## src/rtl/count_uart_tx.sv

```systemverilog
// UART transmitter that serialises a counter snapshot taken via valid/ready handshake.
// Define UART_PARITY_EN to add an even-parity bit (8E1); the default build is 8N1.
module count_uart_tx #(
   parameter int CLKS_PER_BIT = 87
) (
   input  logic       clk,
   input  logic       rst_n,
   input  logic [7:0] data_in,
   input  logic       data_valid,
   output logic       data_ready,
   output logic       tx,
   output logic       busy
);

   localparam int BAUD_W = (CLKS_PER_BIT > 2) ? $clog2(CLKS_PER_BIT) : 1;
   localparam logic [BAUD_W-1:0] BAUD_LAST = BAUD_W'(CLKS_PER_BIT - 1);
   localparam logic [BAUD_W-1:0] BAUD_PRE  = BAUD_W'(CLKS_PER_BIT - 2);

   generate
      if (CLKS_PER_BIT < 2) begin : g_bad_param
         $error("count_uart_tx: CLKS_PER_BIT must be >= 2");
      end
   endgenerate

`ifdef UART_PARITY_EN
   typedef enum logic [2:0] {IDLE, START, DATA, PARITY, STOP} state_t;
`else
   typedef enum logic [2:0] {IDLE, START, DATA, STOP} state_t;
`endif

   state_t              state_q, state_d;
   logic [BAUD_W-1:0]   baud_q, baud_d;
   logic [2:0]          bit_q, bit_d;
   logic [7:0]          shift_q, shift_d;
   logic                tx_q, tx_d;
   logic                busy_q, busy_d;
   logic                ready_q, ready_d;
   logic                baud_last;
`ifdef UART_PARITY_EN
   logic                par_q, par_d;
`endif

   always_ff @(posedge clk or negedge rst_n) begin
      if (!rst_n) begin
         state_q <= IDLE;
         baud_q  <= '0;
         bit_q   <= '0;
         shift_q <= '0;
         tx_q    <= 1'b1;
         busy_q  <= 1'b0;
         ready_q <= 1'b0;
`ifdef UART_PARITY_EN
         par_q   <= 1'b0;
`endif
      end else begin
         state_q <= state_d;
         baud_q  <= baud_d;
         bit_q   <= bit_d;
         shift_q <= shift_d;
         tx_q    <= tx_d;
         busy_q  <= busy_d;
         ready_q <= ready_d;
`ifdef UART_PARITY_EN
         par_q   <= par_d;
`endif
      end
   end

   assign baud_last = (baud_q == BAUD_LAST);

   always_comb begin
      state_d = state_q;
      baud_d  = baud_last ? '0 : baud_q + 1'b1;
      bit_d   = bit_q;
      shift_d = shift_q;
      tx_d    = tx_q;
      busy_d  = busy_q;
      ready_d = ready_q;
`ifdef UART_PARITY_EN
      par_d   = par_q;
`endif
      case (state_q)
         IDLE: begin
            // IDLE doubles as the last stop-bit cycle, so busy stays high here
            // until the line is really quiet or the next frame starts.
            baud_d  = '0;
            bit_d   = '0;
            tx_d    = 1'b1;
            busy_d  = 1'b0;
            ready_d = 1'b1;
            if (data_valid && ready_q) begin
               shift_d = data_in;
               state_d = START;
               tx_d    = 1'b0;
               busy_d  = 1'b1;
               ready_d = 1'b0;
`ifdef UART_PARITY_EN
               par_d   = ^data_in;
`endif
            end
         end
         START: begin
            if (baud_last) begin
               state_d = DATA;
               tx_d    = shift_q[0];
               bit_d   = '0;
            end
         end
         DATA: begin
            if (baud_last) begin
               if (bit_q == 3'd7) begin
`ifdef UART_PARITY_EN
                  state_d = PARITY;
                  tx_d    = par_q;
`else
                  state_d = STOP;
                  tx_d    = 1'b1;
`endif
               end else begin
                  bit_d   = bit_q + 3'd1;
                  shift_d = shift_q >> 1;
                  tx_d    = shift_q[1];
               end
            end
         end
`ifdef UART_PARITY_EN
         PARITY: begin
            if (baud_last) begin
               state_d = STOP;
               tx_d    = 1'b1;
            end
         end
`endif
         STOP: begin
            // Leave one cycle early: the registered ready is then high in time
            // for an acceptance exactly on the stop bit's final edge.
            if (baud_q == BAUD_PRE) begin
               state_d = IDLE;
               ready_d = 1'b1;
            end
         end
         default: begin
            state_d = IDLE;
            tx_d    = 1'b1;
         end
      endcase
   end

   assign tx         = tx_q;
   assign busy       = busy_q;
   assign data_ready = ready_q;

endmodule

```

## config.mk

```make
export PLATFORM = asap7
export DESIGN_NAME = count_uart_tx
export DESIGN_NICKNAME = d
export VERILOG_FILES = /design/src/rtl/count_uart_tx.sv
export SDC_FILE = /design/constraint.sdc
export NUM_CORES = 1
export LEC_CHECK = 0
export ABC_AREA = 0
export BUFFER_PORTS_ARGS = -buffer_cell BUFx4_ASAP7_75t_R
export CAP_MARGIN = 10
export CORE_ASPECT_RATIO = 1.1
export CORE_MARGIN = 3
export CORE_UTILIZATION = 53
export CORNER = BC
export DETAILED_ROUTE_END_ITERATION = 12
export PLACE_DENSITY_LB_ADDON = 0.25
export SLEW_MARGIN = 20
export SYNTH_ARGS = -nofsm -noshare
export SYNTH_HDL_FRONTEND = slang
export SYNTH_SLANG_ARGS = --single-unit
```

## constraint.sdc

```tcl
# times in ps, capacitances in fF
create_clock -name clk -period 175 [get_ports clk]
set_input_delay 17.5 -clock clk [delete_from_list [all_inputs] [get_ports clk]]
set_output_delay 17.5 -clock clk [all_outputs]
set_load 1 [all_outputs]
```

* Word level (Yosys, flattened, before mapping)
Cells that the tools add are included.
** Word-level totals
- Register bits after elaboration :: 24
- Input port bits :: 11
- Output and inout bits :: 3
- Word-level logic and storage cells :: 56
** Operators by class
- Add/sub/neg operators :: 2
- Eq/ne operators :: 12
- Muxes and demuxes :: 24
- Bitwise logic cells :: 1
- Reductions and logical operators :: 10
** Operators by type and width (number)
- $mux W3 :: 8
- $mux W8 :: 3
- $pmux W8 S2 :: 1
- $eq A7 B7 Y1 const B :: 2
- $mux W7 :: 2
- $ne A2 B2 Y1 const B :: 6
- $pmux W3 S4 :: 1
- $pmux W3 S3 :: 1
- $reduce_and A4 Y1 :: 2
- $add A7 B1 Y7 const B :: 1
- $eq A3 B2 Y1 const B :: 2
- $mux W1 :: 6
- $reduce_and A5 Y1 :: 1
- $pmux W1 S4 :: 1
- $reduce_bool A2 Y1 :: 2
- $add A3 B1 Y3 const B :: 1
- $eq A3 B1 Y1 const B :: 1
- $eq A3 B3 Y1 const B :: 1
- $logic_not A3 Y1 :: 1
- $reduce_and A3 Y1 :: 1
- $reduce_bool A3 Y1 :: 1
- $pmux W1 S2 :: 1
- $reduce_and A2 Y1 :: 1
- $logic_and A1 B1 Y1 :: 1
- $not A1 Y1 :: 1

* Logic depth before layout (Yosys ltp)
Gate-level depths: netlist of run 1.
- Depth after elaboration :: 4
- Gate-level depth with buffers :: 7
- Mapped depth without buffers :: 5

* Worst setup path before layout of run 1
No wires, ideal clock.
- Kind :: reg-to-reg
- Start point :: register baud_q[2]
- End point :: register baud_q[6]
- Setup time :: 14.5 ps
- Data arrival time :: 168.5 ps
- Data required time :: 160.5 ps
- Path slack :: -8.0 ps
- Stages on the path, launching flop included :: 6
- Path buffers :: 0
- Clock period less this slack :: 183.0 ps
- Cell sequence :: DFFASRHQNx1 -> OR3x1 -> OR2x2 -> OR3x1 -> XOR2x2 -> AND2x4
** Between the ends
- Word-level cells in the longest chain between the ends :: 3
- Elaborated cells on any way between the ends :: 4
- Those cells by class :: add/sub: 1; eq/ne: 1; mux: 2
** Ends and longest elaborated chain
- start: declaration :: line 32 : logic [BAUD_W-1:0] baud_q, baud_d;
- start signal: assignment :: line 57 : baud_q <= baud_d;
- $add A7 B1 Y7 or $eq A7 B7 Y1 (tied branches) :: line 73, 69
- $mux W7 (*) :: line 73 : baud_d = baud_last ? '0 : baud_q + 1'b1;
- $mux W7 (*) :: line 82 : case (state_q)
- named net baud_d[6] :: line 32
The timed path passes the listed nets; every way through them passes the cells marked *.
A chain may end at the register's enable or synchronous reset.

* Final worst setup path of run 1
- Start point :: register baud_q[5]
- End point :: register state_q[0]
** Between the ends
- Word-level cells in the longest chain between the ends :: 3
- Elaborated cells on any way between the ends :: 6
- Those cells by class :: eq/ne: 5; reduce/logical: 1
** Ends and longest elaborated chain
- $eq A7 B7 Y1, on equally long branches :: line 137, 69
- $ne A2 B2 Y1 (no line)
- $reduce_and A5 Y1 (no line) (*)
- end signal: assignment :: line 56 : state_q <= state_d;
- end: declaration :: line 31 : state_t state_q, state_d;
Every way passes the cells marked *; elsewhere a longest branch is shown, timed or not.

==> metrics.md, run 1 <==
| Metric | Value |
|---|---|
| Status | `finished with violations` |
| Failing checks | `setup timing` |
| DRC viols | `0` |
| Number of global-route vias before repair | `1,358` |
| Clock power frac | `14.0%` |
| Wire length on M2 | `133 µm` |
| R2r startpoint | `baud_q[5]$_DFF_PN0_` |
| Slew Viols, Final | `0` |
| CTS tree | `done` |
| Final Cycle Share | `101.7%` |
| Total number of yosys warnings | `1` |
| Register share of total power | `39.3%` |
| Largest net degree at the start of global routing | `23` |
| Nets | `205` |
| Drt wl/cell | `1.536 µm` |
| Clk buf depth | `2` |
| Starting Density | `57.22%` |
| DRT iter0 DRCs | `21` |
| First-pass GRT wire length | `609 µm` |
| Compound-cell area share of the yosys netlist | `22.72%` |
| Root buffer cell | `BUFx2` |
| FFs w/ async S/R, synth | `100.0%` |
| Via count | `1,415` |
| Placed cell areas | `24.26 µm²` |
| Overall power | `0.0008824 W` |
| Top-area cell type share of the netlist area | `44.39%` |
| VDD IR max | `19,570 µV` |
| Mapped Cells | `133` |
| Internal Power | `0.0005868 W` |
| Synthesized cell area | `19.64 µm²` |
| Post-synth top flop | `DFFASRHQNx1` |
| M3 wire len | `183 µm` |
| Dominant cell type by area after synthesis | `DFFASRHQNx1` |
| Dpl hpwl | `294.1 µm` |
| Gr ovfl total | `0` |
| Routed M4 length | `26 µm` |
| IO Count | `14` |
| Reg-to-reg slack, setup | `-3 ps` |
| Area Overhead vs Synth | `28.66%` |
| RR Endpoint | `state_q[0]$_DFFE_PN0P_` |
| Fraction of layout cells with a size suffix above 1 | `37.82%` |
| Antenna-violating nets left | `0` |
| Max_cap viols | `0` |
| RSZ-0062 raised after global routing | `yes` |
| Combinational family with the most area after synthesis | `simple AND/OR/NAND/NOR gates` |
| Post-Syn Area per Cell | `0.1477 µm²` |
| Synth area leaders | `DFFASRHQNx1, AO21x1, AOI21x1` |
| Die W | `11.80 µm` |
| Vias per inst | `5.970` |
| Synth cell count leaders | `DFFASRHQNx1, AO21x1, AOI21x1` |
| Skew final | `3.352 ps` |
| Post-synth cell types | `33` |
| Worst skew pair latency | `36 ps` |
| Seq/Total Area, Yosys | `44.39%` |
| Post-synthesis adder-cell area fraction | `0%` |
| Worst-margin pin slew | `71.63 ps` |
| Power Density | `34,920 nW/µm²` |
| Cell area after layout | `25.27 µm²` |
| Final cell count without fillers | `237` |
| Num rows | `22` |
| Lkg Pwr | `14.05 nW` |
| WP data arrival | `202 ps` |
| Achievable Freq | `5618 MHz` |
| Setup Viol. Count Final | `2` |
| Xor and xnor area share after synthesis | `1.633%` |
| Antenna fix cells | `0` |
| Clk slew on worst S/H paths | `29 ps` |
| CTS Buf Count | `3` |
| Post-layout worst setup margin | `-2.986 ps` |
| Final wirelength | `364 µm` |
| Worst-path maximum fanout | `7` |
| R2R cell count | `5` |
| P_sw | `0.0002955 W` |
| Clock sink count | `23` |
| Most common cell in the netlist | `DFFASRHQNx1` |
| Crit end category | `flop` |
| Worst Setup Path Type | `reg2reg` |
| Area of the die | `146.2 µm²` |
| Core area | `34.32 µm²` |
| Dpl cells | `226` |
| Hold/Removal Path Class | `in2async` |
| Simple-Gate Fraction of Synth Area | `24.87%` |
| Register bit count reported by yosys | `23` |
| IO Port Bufs | `13` |
| RePlAce Congestion | `0.5164` |
| Max-slew headroom | `77.62%` |
| Final worst path period need | `178.0 ps` |
| Sw Ratio | `33.49%` |
| DR pass1 iterations | `3` |
| Crit path launch type | `flop` |
| H-tree depth | `1` |
| Final Hold Viols | `0` |
| Fin util | `73.62%` |
| Die Height | `12.38 µm` |
| Combinational share of power | `46.6%` |
| Required time of the critical path | `199 ps` |
| Gr usage total | `3.149%` |
| WHS | `5.874 ps` |
==> flip-flops by register name, indices dropped and copies added (netlist names) <==
register and flops:
bit_q 3, tx 1, baud_q 7, data_ready 1, state_q 2, busy 1
shift_q 8
==> cell usage in the layout, fill, tap and decap left out, types with 2 or more instances in the layout <==
master	instances
AO21x1	13
AOI22x1	2
OR4x1	2
OR3x1	6
AND3x1	8
NAND2x1	8
INVx2	2
OR5x1	2
AND2x4	2
NOR2x1	8
TIEHIx1	23
INVx1	7
AOI21x1	9
BUFx2	7
BUFx4	13
OA21x2	8
BUFx3	23
OAI21x1	6
OR4x2	2
AND2x2	5
XOR2x2	2
DFFASRHQNx1	23
==> logic make-up (layout without fill, tap and decap cells) <==
logic type                Yosys count  in the layout
and+or+nand+nor                    50             50
AOI/OAI and AO/OA                  41             41
DFF                                23             23
buffers and inverters              16             54
xor gates and xnor gates            2              2
other                               1             23
==> what timing repair did <==
item | 4_1_cts | 5_1_grt
setup buffers | 1 | 2
endpoints found under the hold margin | 23 | 0
hold buffers | 4 | 0
resized for setup | 0 | 0
pin swaps | 4 | 9
setup endpoints to repair | 4 | 15
==> metrics by stage <==
| stage | setup TNS (ps) | setup WS [ps] |
|---|---|---|
| after CTS | -4.797 | -2.434 |
| after floorplan | -11.41 | -5.675 |
| final | -5.077 | -2.986 |
| after detailed placement | 0 | 1.366 |
| after global placement | 0 | 2.700 |
| after global routing | -21.35 | -6.859 |
==> power groups by stage <==
stage | logic (W) | clock network, W | registers (W)
4_1_cts | 0.000411 | 0.000125 | 0.000348
5_1_grt | 0.000432 | 0.000129 | 0.000354
3_5_place_dp | 0.000398 | 0 | 0.000357
6_report | 0.000412 | 0.000124 | 0.000347
3_3_place_gp | 0.000393 | 0 | 0.000356
2_1_floorplan | 0.000282 | 0 | 0.000354
==> layout make-up <==
cell class              instances  area (µm²)
well taps                      44       1.283
clock buffers                   4      0.4520
flip-flops and latches         23       8.719
repair buffers                 40       3.630
multi-input cells              93       9.667
tie cells                      23       1.006
inverters                      10      0.5103
fillers                       180       9.054
==> critical path, stage by stage (launching register included) <==
cell         delay, ps
DFFASRHQNx1         50
INVx2                7
OR5x2               46
OR3x4               36
AOI22x1             10
AO21x2              16
==> routing by layer <==
layer  global-route usage [%]  part of all wire, %  vias to the layer above
M7                          0                    0                        -
M6                          0                    0                        0
M5                      1.309                  5.8                        0
M4                     0.8533                  7.1                        9
M3                      6.503                   50                       64
M2                      6.580                   37                      783
M1                          -                    -                      559
==> worst max path at each step <==
stage	cells past startpoint	to	slack, ps	from
final	5	state_q[0]$_DFFE_PN0P_	-3	baud_q[5]$_DFF_PN0_
after global routing	5	bit_q[2]$_DFFE_PN0P_	-7	baud_q[5]$_DFF_PN0_
after CTS	5	state_q[0]$_DFFE_PN0P_	-2	baud_q[3]$_DFF_PN0_
after detailed placement	5	bit_q[2]$_DFFE_PN0P_	1	baud_q[5]$_DFF_PN0_
after global placement	5	bit_q[2]$_DFFE_PN0P_	3	baud_q[5]$_DFF_PN0_
after floorplan	5	baud_q[6]$_DFF_PN0_	-6	baud_q[2]$_DFF_PN0_
Note: power is estimated with default switching activity, not from simulation.
==> inputs of run 2 (changes only) <==
--- a/config.mk
+++ b/config.mk
@@ -6,7 +6,7 @@
 export NUM_CORES = 1
 export LEC_CHECK = 0
 export ABC_AREA = 0
-export BUFFER_PORTS_ARGS = -buffer_cell BUFx4_ASAP7_75t_R
+export BUFFER_PORTS_ARGS = -buffer_cell BUFx3_ASAP7_75t_R
 export CAP_MARGIN = 10
 export CORE_ASPECT_RATIO = 1.1
 export CORE_MARGIN = 3
==> run 2 against run 1 <==
  * The run still ends with setup timing unresolved
  * Clock skew down 0.11 ps
  * Power is essentially flat
  * Combinational power about the same
  * First-iteration DRC count increased by 62%
  * Sequential share of layout area about the same
  * Largest cell class unchanged
  * Largest power group unchanged
==> metrics.md, run 2 (synthesis gave the netlist of run 1 again) <==
| Metric | Value |
|---|---|
| Status | `finished with violations (unchanged)` |
| Failing checks | `setup timing (unchanged)` |
| Gr ovfl total | `0 (unchanged)` |
| Dpl hpwl | `296 µm (was 294.1 µm)` |
| Slew Viols, Final | `0 (unchanged)` |
| Number of global-route vias before repair | `1,351 (was 1,358)` |
| Nets | `207 (was 205)` |
| Vias per inst | `5.799 (was 5.970)` |
| DRC viols | `0 (unchanged)` |
| First-pass GRT wire length | `608 µm (was 609 µm)` |
| Via count | `1,386 (was 1,415)` |
| Worst Setup Path Type | `reg2reg (unchanged)` |
| CTS tree | `done (unchanged)` |
| VDD IR max | `19,680 µV (was 19,570 µV)` |
| Max_cap viols | `0 (unchanged)` |
| Skew final | `3.247 ps (was 3.352 ps)` |
| Die Height | `12.38 µm (unchanged)` |
| Starting Density | `57.22% (unchanged)` |
| IO Count | `14 (unchanged)` |
| Gr usage total | `3.154% (was 3.149%)` |
| Number of fill cells in the layout | `184 (was 180)` |
| Crit path launch type | `flop (unchanged)` |
| Largest register FFs | `8 (unchanged)` |
| Cell area after layout | `25.25 µm² (was 25.27 µm²)` |
| Final Hold Viols | `0 (unchanged)` |
| Setup Viol. Count Final | `4 (was 2)` |
| Core area | `34.32 µm² (unchanged)` |
| CTS Buf Count | `3 (unchanged)` |
| Power Density | `34,950 nW/µm² (was 34,920 nW/µm²)` |
| Fin util | `73.58% (was 73.62%)` |
| Area of the die | `146.2 µm² (unchanged)` |
| Placed cell areas | `24.07 µm² (was 24.26 µm²)` |
| Final worst path period need | `180.6 ps (was 178.0 ps)` |
| Die W | `11.80 µm (unchanged)` |
| Achievable Freq | `5538 MHz (was 5618 MHz)` |
| Top reg by flops | `shift_q (unchanged)` |
| Commonest non-fill, non-tap cell in the layout | `BUFx3` |
| RePlAce Congestion | `0.5242 (was 0.5164)` |
| Worst-margin pin slew | `72.91 ps (was 71.63 ps)` |
| Final wirelength | `366 µm (was 364 µm)` |
| Root buffer cell | `BUFx2 (unchanged)` |
| Largest net degree at the start of global routing | `24 (was 23)` |
| Antenna fix cells | `0 (unchanged)` |
| Antenna-violating nets left | `0 (unchanged)` |
| Worst-path maximum fanout | `6 (was 7)` |
| IO Port Bufs | `13 (unchanged)` |
| Drt wl/cell | `1.531 µm (was 1.536 µm)` |
| Num rows | `22 (unchanged)` |
| Fraction of layout cells with a size suffix above 1 | `38.46% (was 37.82%)` |
| Post-layout worst setup margin | `-5.577 ps (was -2.986 ps)` |
| Final Cycle Share | `103.2% (was 101.7%)` |
| Clk buf depth | `2 (unchanged)` |
| Cts repair resizes | `0 (unchanged)` |
| Worst skew pair latency | `36 ps (about the same)` |
| Crit end category | `flop (unchanged)` |
| Regs by FF count | `shift_q: 8 flops, baud_q: 7 flops, bit_q: 3 flops (unchanged)` |
| DR pass1 iterations | `2 (was 3)` |
| Clock sink count | `23 (unchanged)` |
| Max-slew headroom | `77.21% (was 77.62%)` |
| DRT iter0 DRCs | `34 (was 21)` |
| Clk slew on worst S/H paths | `28 ps (was 29 ps)` |
| H-tree depth | `1 (unchanged)` |
| RSZ-0062 raised after global routing | `yes (unchanged)` |
| Required time of the critical path | `198 ps (was 199 ps)` |
| WP data arrival | `204 ps (was 202 ps)` |
| Lkg Pwr | `14.07 nW (was 14.05 nW)` |
| Hold/Removal Path Class | `in2reg (was in2async)` |
| Most frequent cells in the layout | `BUFx3, DFFASRHQNx1, TIEHIx1, AO21x1, AOI21x1 (was DFFASRHQNx1, TIEHIx1, BUFx3, AO21x1, BUFx4)` |
| Area Overhead vs Synth | `28.58% (was 28.66%)` |
run 2: path summary, 6_finish.rpt:
| check | endpoint | slack, ps | cells after the start | start |
|---|---|---|---|---|
| max | state_q[1]$_DFFE_PN0P_ | -6 | 6 | baud_q[5]$_DFF_PN0_ |
| min | shift_q[0]$_DFFE_PN0P_ | 1 | 4 | data_in[0] |
| max reg2reg | state_q[1]$_DFFE_PN0P_ | -6 | 6 | baud_q[5]$_DFF_PN0_ |
| min reg2reg | shift_q[7]$_DFFE_PN0P_ | 40 | 1 | shift_q[7]$_DFFE_PN0P_ |
| max in group asynchronous | tx$_DFFE_PN1P_ | 131 | 3 | rst_n |
| min in group asynchronous | bit_q[0]$_DFFE_PN0P_ | 9 | 3 | rst_n |
run 2: routing by layer:
layer | track usage (%) | wire length, µm | vias to the layer above
M5 | 1.226 | 19 | 0
M3 | 6.565 | 188 | 57
M7 | 0 | 0 | -
M1 | - | - | 563
M2 | 6.636 | 135 | 755
M6 | 0 | 0 | 0
M4 | 0.8258 | 24 | 11
run 2: what timing repair did:
item                                    4_1_cts  5_1_grt
pin swaps                                     4        9
endpoints found under the setup margin        4       15
setup buffers                                 2        3
hold endpoints to repair                     23        2
hold buffers                                  2        2
gates cloned                                  0        0
run 2: per-stage QoR:
step	cells	hold WS, ps	power (W)	TNS (ps)	worst slack, ps
floorplan	155	-8.292	0.0006359	-11.41	-5.675
global placement	226	22.45	0.0007448	0	2.255
detailed placement	226	22.65	0.0007505	0	0.5283
CTS	234	0.1848	0.0008861	-11.29	-4.449
global route	239	0.2344	0.0009174	-36.56	-8.282
finish	239	1.216	0.0008826	-14.75	-5.577
run 2: cell type report:
class,instances,area [µm²],area share (%)
inverter,10,0.5103,2.021
sequential,23,8.719,34.53
clock buffer,4,0.4520,1.790
tie,23,1.006,3.984
multi-input combinational,93,9.667,38.28
tap,44,1.283,5.081
timing repair buffer,42,3.616,14.32
run 2: worst max-delay path, stage by stage, from the launching register on:
cell         delay, ps
DFFASRHQNx1         49
INVx2                7
OR5x2               46
BUFx3               18
OR3x2               27
NOR2x1               8
AO21x1              12
run 2: power by group:
part           internal (W)  switching (W)  total (W)
Combinational      0.000233       0.000181   0.000414
Sequential         0.000292      0.0000544   0.000346
Clock             0.0000622      0.0000602   0.000122
Total              0.000587       0.000296   0.000883
==> inputs of run 3 (changes only) <==
--- a/config.mk
+++ b/config.mk
@@ -13,7 +13,9 @@
 export CORE_UTILIZATION = 53
 export CORNER = BC
 export DETAILED_ROUTE_END_ITERATION = 12
+export GPL_ROUTABILITY_DRIVEN = 0
 export PLACE_DENSITY_LB_ADDON = 0.25
+export SETUP_SLACK_MARGIN = 10.0
 export SLEW_MARGIN = 20
 export SYNTH_ARGS = -nofsm -noshare
 export SYNTH_HDL_FRONTEND = slang
==> run 3 against run 2 <==
  * The run still ends with setup timing unresolved
  * Worst setup slack improved by 1.7 ps
  * Count of clock-buffer cells in the layout unchanged
  * First-iteration DRC count grew 62%
  * Core utilization is 2.1 points higher
  * Design area is 2.9% higher
  * Flip-flop and latch count is the same
  * Register-to-register slack improved by 2 ps
  * Critical endpoint is now state_q[0]$_DFFE_PN0P_
  * Largest cell class unchanged
==> metrics.md, run 3 (synthesis gave the netlist of run 1 again) <==
| Metric | Value |
|---|---|
| Status | `finished with violations (unchanged)` |
| Failing checks | `setup timing (unchanged)` |
| IO Port Bufs | `13 (unchanged)` |
| Worst skew pair latency | `36 ps (about the same)` |
| Vias per inst | `5.972 (was 5.799)` |
| Starting Density | `57.22% (unchanged)` |
| Worst-path maximum fanout | `7 (was 6)` |
| Commonest non-fill, non-tap cell in the layout | `BUFx3 (unchanged)` |
| Max-slew headroom | `74.18% (was 77.21%)` |
| Worst path cell trace | `INVx1, OR5x2, OR3x4, AOI22x1, AO21x2 (was INVx2, OR5x2, BUFx3, OR3x2, NOR2x1, AO21x1)` |
| VDD IR max | `21,030 µV (was 19,680 µV)` |
| DRT iter0 DRCs | `55 (was 34)` |
| Final worst path period need | `178.9 ps (was 180.6 ps)` |
| First-pass GRT wire length | `632 µm (was 608 µm)` |
| Crit end category | `flop (unchanged)` |
| Largest register FFs | `8 (unchanged)` |
| Number of global-route vias before repair | `1,365 (was 1,351)` |
| Final wirelength | `398 µm (was 366 µm)` |
| Gr ovfl total | `0 (unchanged)` |
| Crit path launch type | `flop (unchanged)` |
| Combinational share of power | `50.4% (was 46.9%)` |
| Most frequent cells in the layout | `BUFx3, DFFASRHQNx1, TIEHIx1, AO21x1, AOI21x1 (unchanged)` |
| Number of fill cells in the layout | `169 (was 184)` |
| CTS tree | `done (unchanged)` |
| DR pass1 iterations | `3 (was 2)` |
| Clock power frac | `10.3% (was 13.9%)` |
| Drt wl/cell | `1.618 µm (was 1.531 µm)` |
| Num rows | `22 (unchanged)` |
| Area Overhead vs Synth | `32.30% (was 28.58%)` |
| Fraction of layout cells with a size suffix above 1 | `41.58% (was 38.46%)` |
| Post-layout worst setup margin | `-3.917 ps (was -5.577 ps)` |
| R2R cell count | `5 (was 6)` |
| Setup Viol. Count Final | `3 (was 4)` |
| Lkg Pwr | `15.39 nW (was 14.07 nW)` |
| Regs by FF count | `shift_q: 8 flops, baud_q: 7 flops, bit_q: 3 flops (unchanged)` |
| Power Density | `33,950 nW/µm² (was 34,950 nW/µm²)` |
| WP data arrival | `203 ps (was 204 ps)` |
| Worst Setup SP | `baud_q[3]$_DFF_PN0_ (was baud_q[5]$_DFF_PN0_)` |
| Area of the die | `146.2 µm² (unchanged)` |
| WHS | `1.159 ps (was 1.216 ps)` |
| Nets | `214 (was 207)` |
| Sequential cell area | `8.719 µm² (unchanged)` |
| Max_cap viols | `0 (unchanged)` |
| Internal Power | `0.0005767 W (was 0.0005867 W)` |
| R2r startpoint | `baud_q[3]$_DFF_PN0_ (was baud_q[5]$_DFF_PN0_)` |
| Dpl hpwl | `303.8 µm (was 296 µm)` |
| Fin util | `75.70% (was 73.58%)` |
| Skew final | `2.784 ps (was 3.247 ps)` |
| Antenna fix cells | `0 (unchanged)` |
| H-tree depth | `1 (unchanged)` |
| CP Capture Point | `state_q[0]$_DFFE_PN0P_ (was state_q[1]$_DFFE_PN0P_)` |
| Required time of the critical path | `199 ps (was 198 ps)` |
| Cell area after layout | `25.98 µm² (was 25.25 µm²)` |
| Clk buf depth | `2 (unchanged)` |
| Gr usage total | `3.263% (was 3.154%)` |
| Die W | `11.80 µm (unchanged)` |
| Root buffer cell | `BUFx2 (unchanged)` |
| Top reg by flops | `shift_q (unchanged)` |
| Final Cycle Share | `102.2% (was 103.2%)` |
| P_sw | `0.0003053 W (was 0.0002959 W)` |
| Final Hold Viols | `0 (unchanged)` |
| RSZ-0062 raised after global routing | `yes (unchanged)` |
| IO Count | `14 (unchanged)` |
| Slew Viols, Final | `0 (unchanged)` |
| Critical path's slowest cell | `OR5x2 (was DFFASRHQNx1)` |
| RR Endpoint | `state_q[0]$_DFFE_PN0P_ (was state_q[1]$_DFFE_PN0P_)` |
| DP Worst Slack | `-0.1870 ps (was 0.5283 ps)` |
| Worst Setup Path Type | `reg2reg (unchanged)` |
| Clk slew on worst S/H paths | `28 ps (about the same)` |
| Reg-to-reg slack, setup | `-4 ps (was -6 ps)` |
| Register share of total power | `39.3% (was 39.2%)` |
| Antenna-violating nets left | `0 (unchanged)` |
| Worst-margin pin slew | `82.64 ps (was 72.91 ps)` |
| CTS Buf Count | `3 (unchanged)` |
| Die Height | `12.38 µm (unchanged)` |
| Hold/Removal Path Class | `in2reg (unchanged)` |
| Sw Ratio | `34.61% (was 33.52%)` |
| Core area | `34.32 µm² (unchanged)` |
| Achievable Freq | `5589 MHz (was 5538 MHz)` |
| Max incr delay on CP | `48 ps (was 49 ps)` |
| Clock sink count | `23 (unchanged)` |
| Largest net degree at the start of global routing | `24 (unchanged)` |
| Footprint of the multi-input gates | `9.739 µm² (was 9.667 µm²)` |
| Overall power | `0.0008820 W (was 0.0008826 W)` |
| Placed cell areas | `24.01 µm² (was 24.07 µm²)` |
| DRC viols | `0 (unchanged)` |
| Via count | `1,469 (was 1,386)` |
## run 3: worst max-delay path: cells and delay by family, from the launching register on
family	cells	cell delay [ps]
buf+inv	1	10
flops	1	46
simple gates	2	84
compound gates	2	26
## run 3: metal layers
layer	wire, µm	up-vias	global-route usage, %
M7	0	-	0
M6	0	0	0
M5	21	0	1.114
M4	27	11	0.9359
M3	199	76	6.544
M2	149	805	7.208
M1	-	577	-
## run 3: area by class of cell
type                    instances  share of cell area [%]
repair buffers                 49                   16.95
inverters                      10                   2.076
multi-input cells              93                   37.49
flip-flops and latches         23                   33.56
tie cells                      23                   3.872
well taps                      44                   4.938
clock buffers                   4                   1.122
## run 3: power by group through the flow
stage	combinational (W)	clock, W	sequential, W
after detailed placement	0.000394	0	0.000356
after global placement	0.000388	0	0.000356
after global routing	0.000462	0.0000966	0.000352
final	0.000444	0.0000909	0.000347
after floorplan	0.000282	0	0.000354
after CTS	0.000436	0.0000912	0.000347
## run 3: what timing repair did
item / in CTS / in global routing
endpoints found under the setup margin: 19 / 17
gates resized for setup: 3 / 2
pin swaps: 14 / 7
hold buffers: 2 / 0
setup buffers: 12 / 3
hold endpoints to repair: 23 / 0
## run 3: how the worst min path moves through the flow
stage                    start                      to  slack (ps)  depth (start not counted)
finish              data_in[4]  shift_q[4]$_DFFE_PN0P_           1                          4
global route        data_in[4]  shift_q[4]$_DFFE_PN0P_         0.4                          4
CTS                 data_in[5]  shift_q[5]$_DFFE_PN0P_           1                          4
detailed placement       rst_n    bit_q[1]$_DFFE_PN0P_          23                          1
global placement         rst_n    bit_q[0]$_DFFE_PN0P_          23                          1
floorplan                rst_n          tx$_DFFE_PN1P_          -8                          0
## run 3: through the flow
step                std cells  TNS [ps]
floorplan                 155    -11.63
global placement          225         0
detailed placement        225   -0.1870
CTS                       243    -3.982
global route              246    -20.88
finish                    246    -7.580
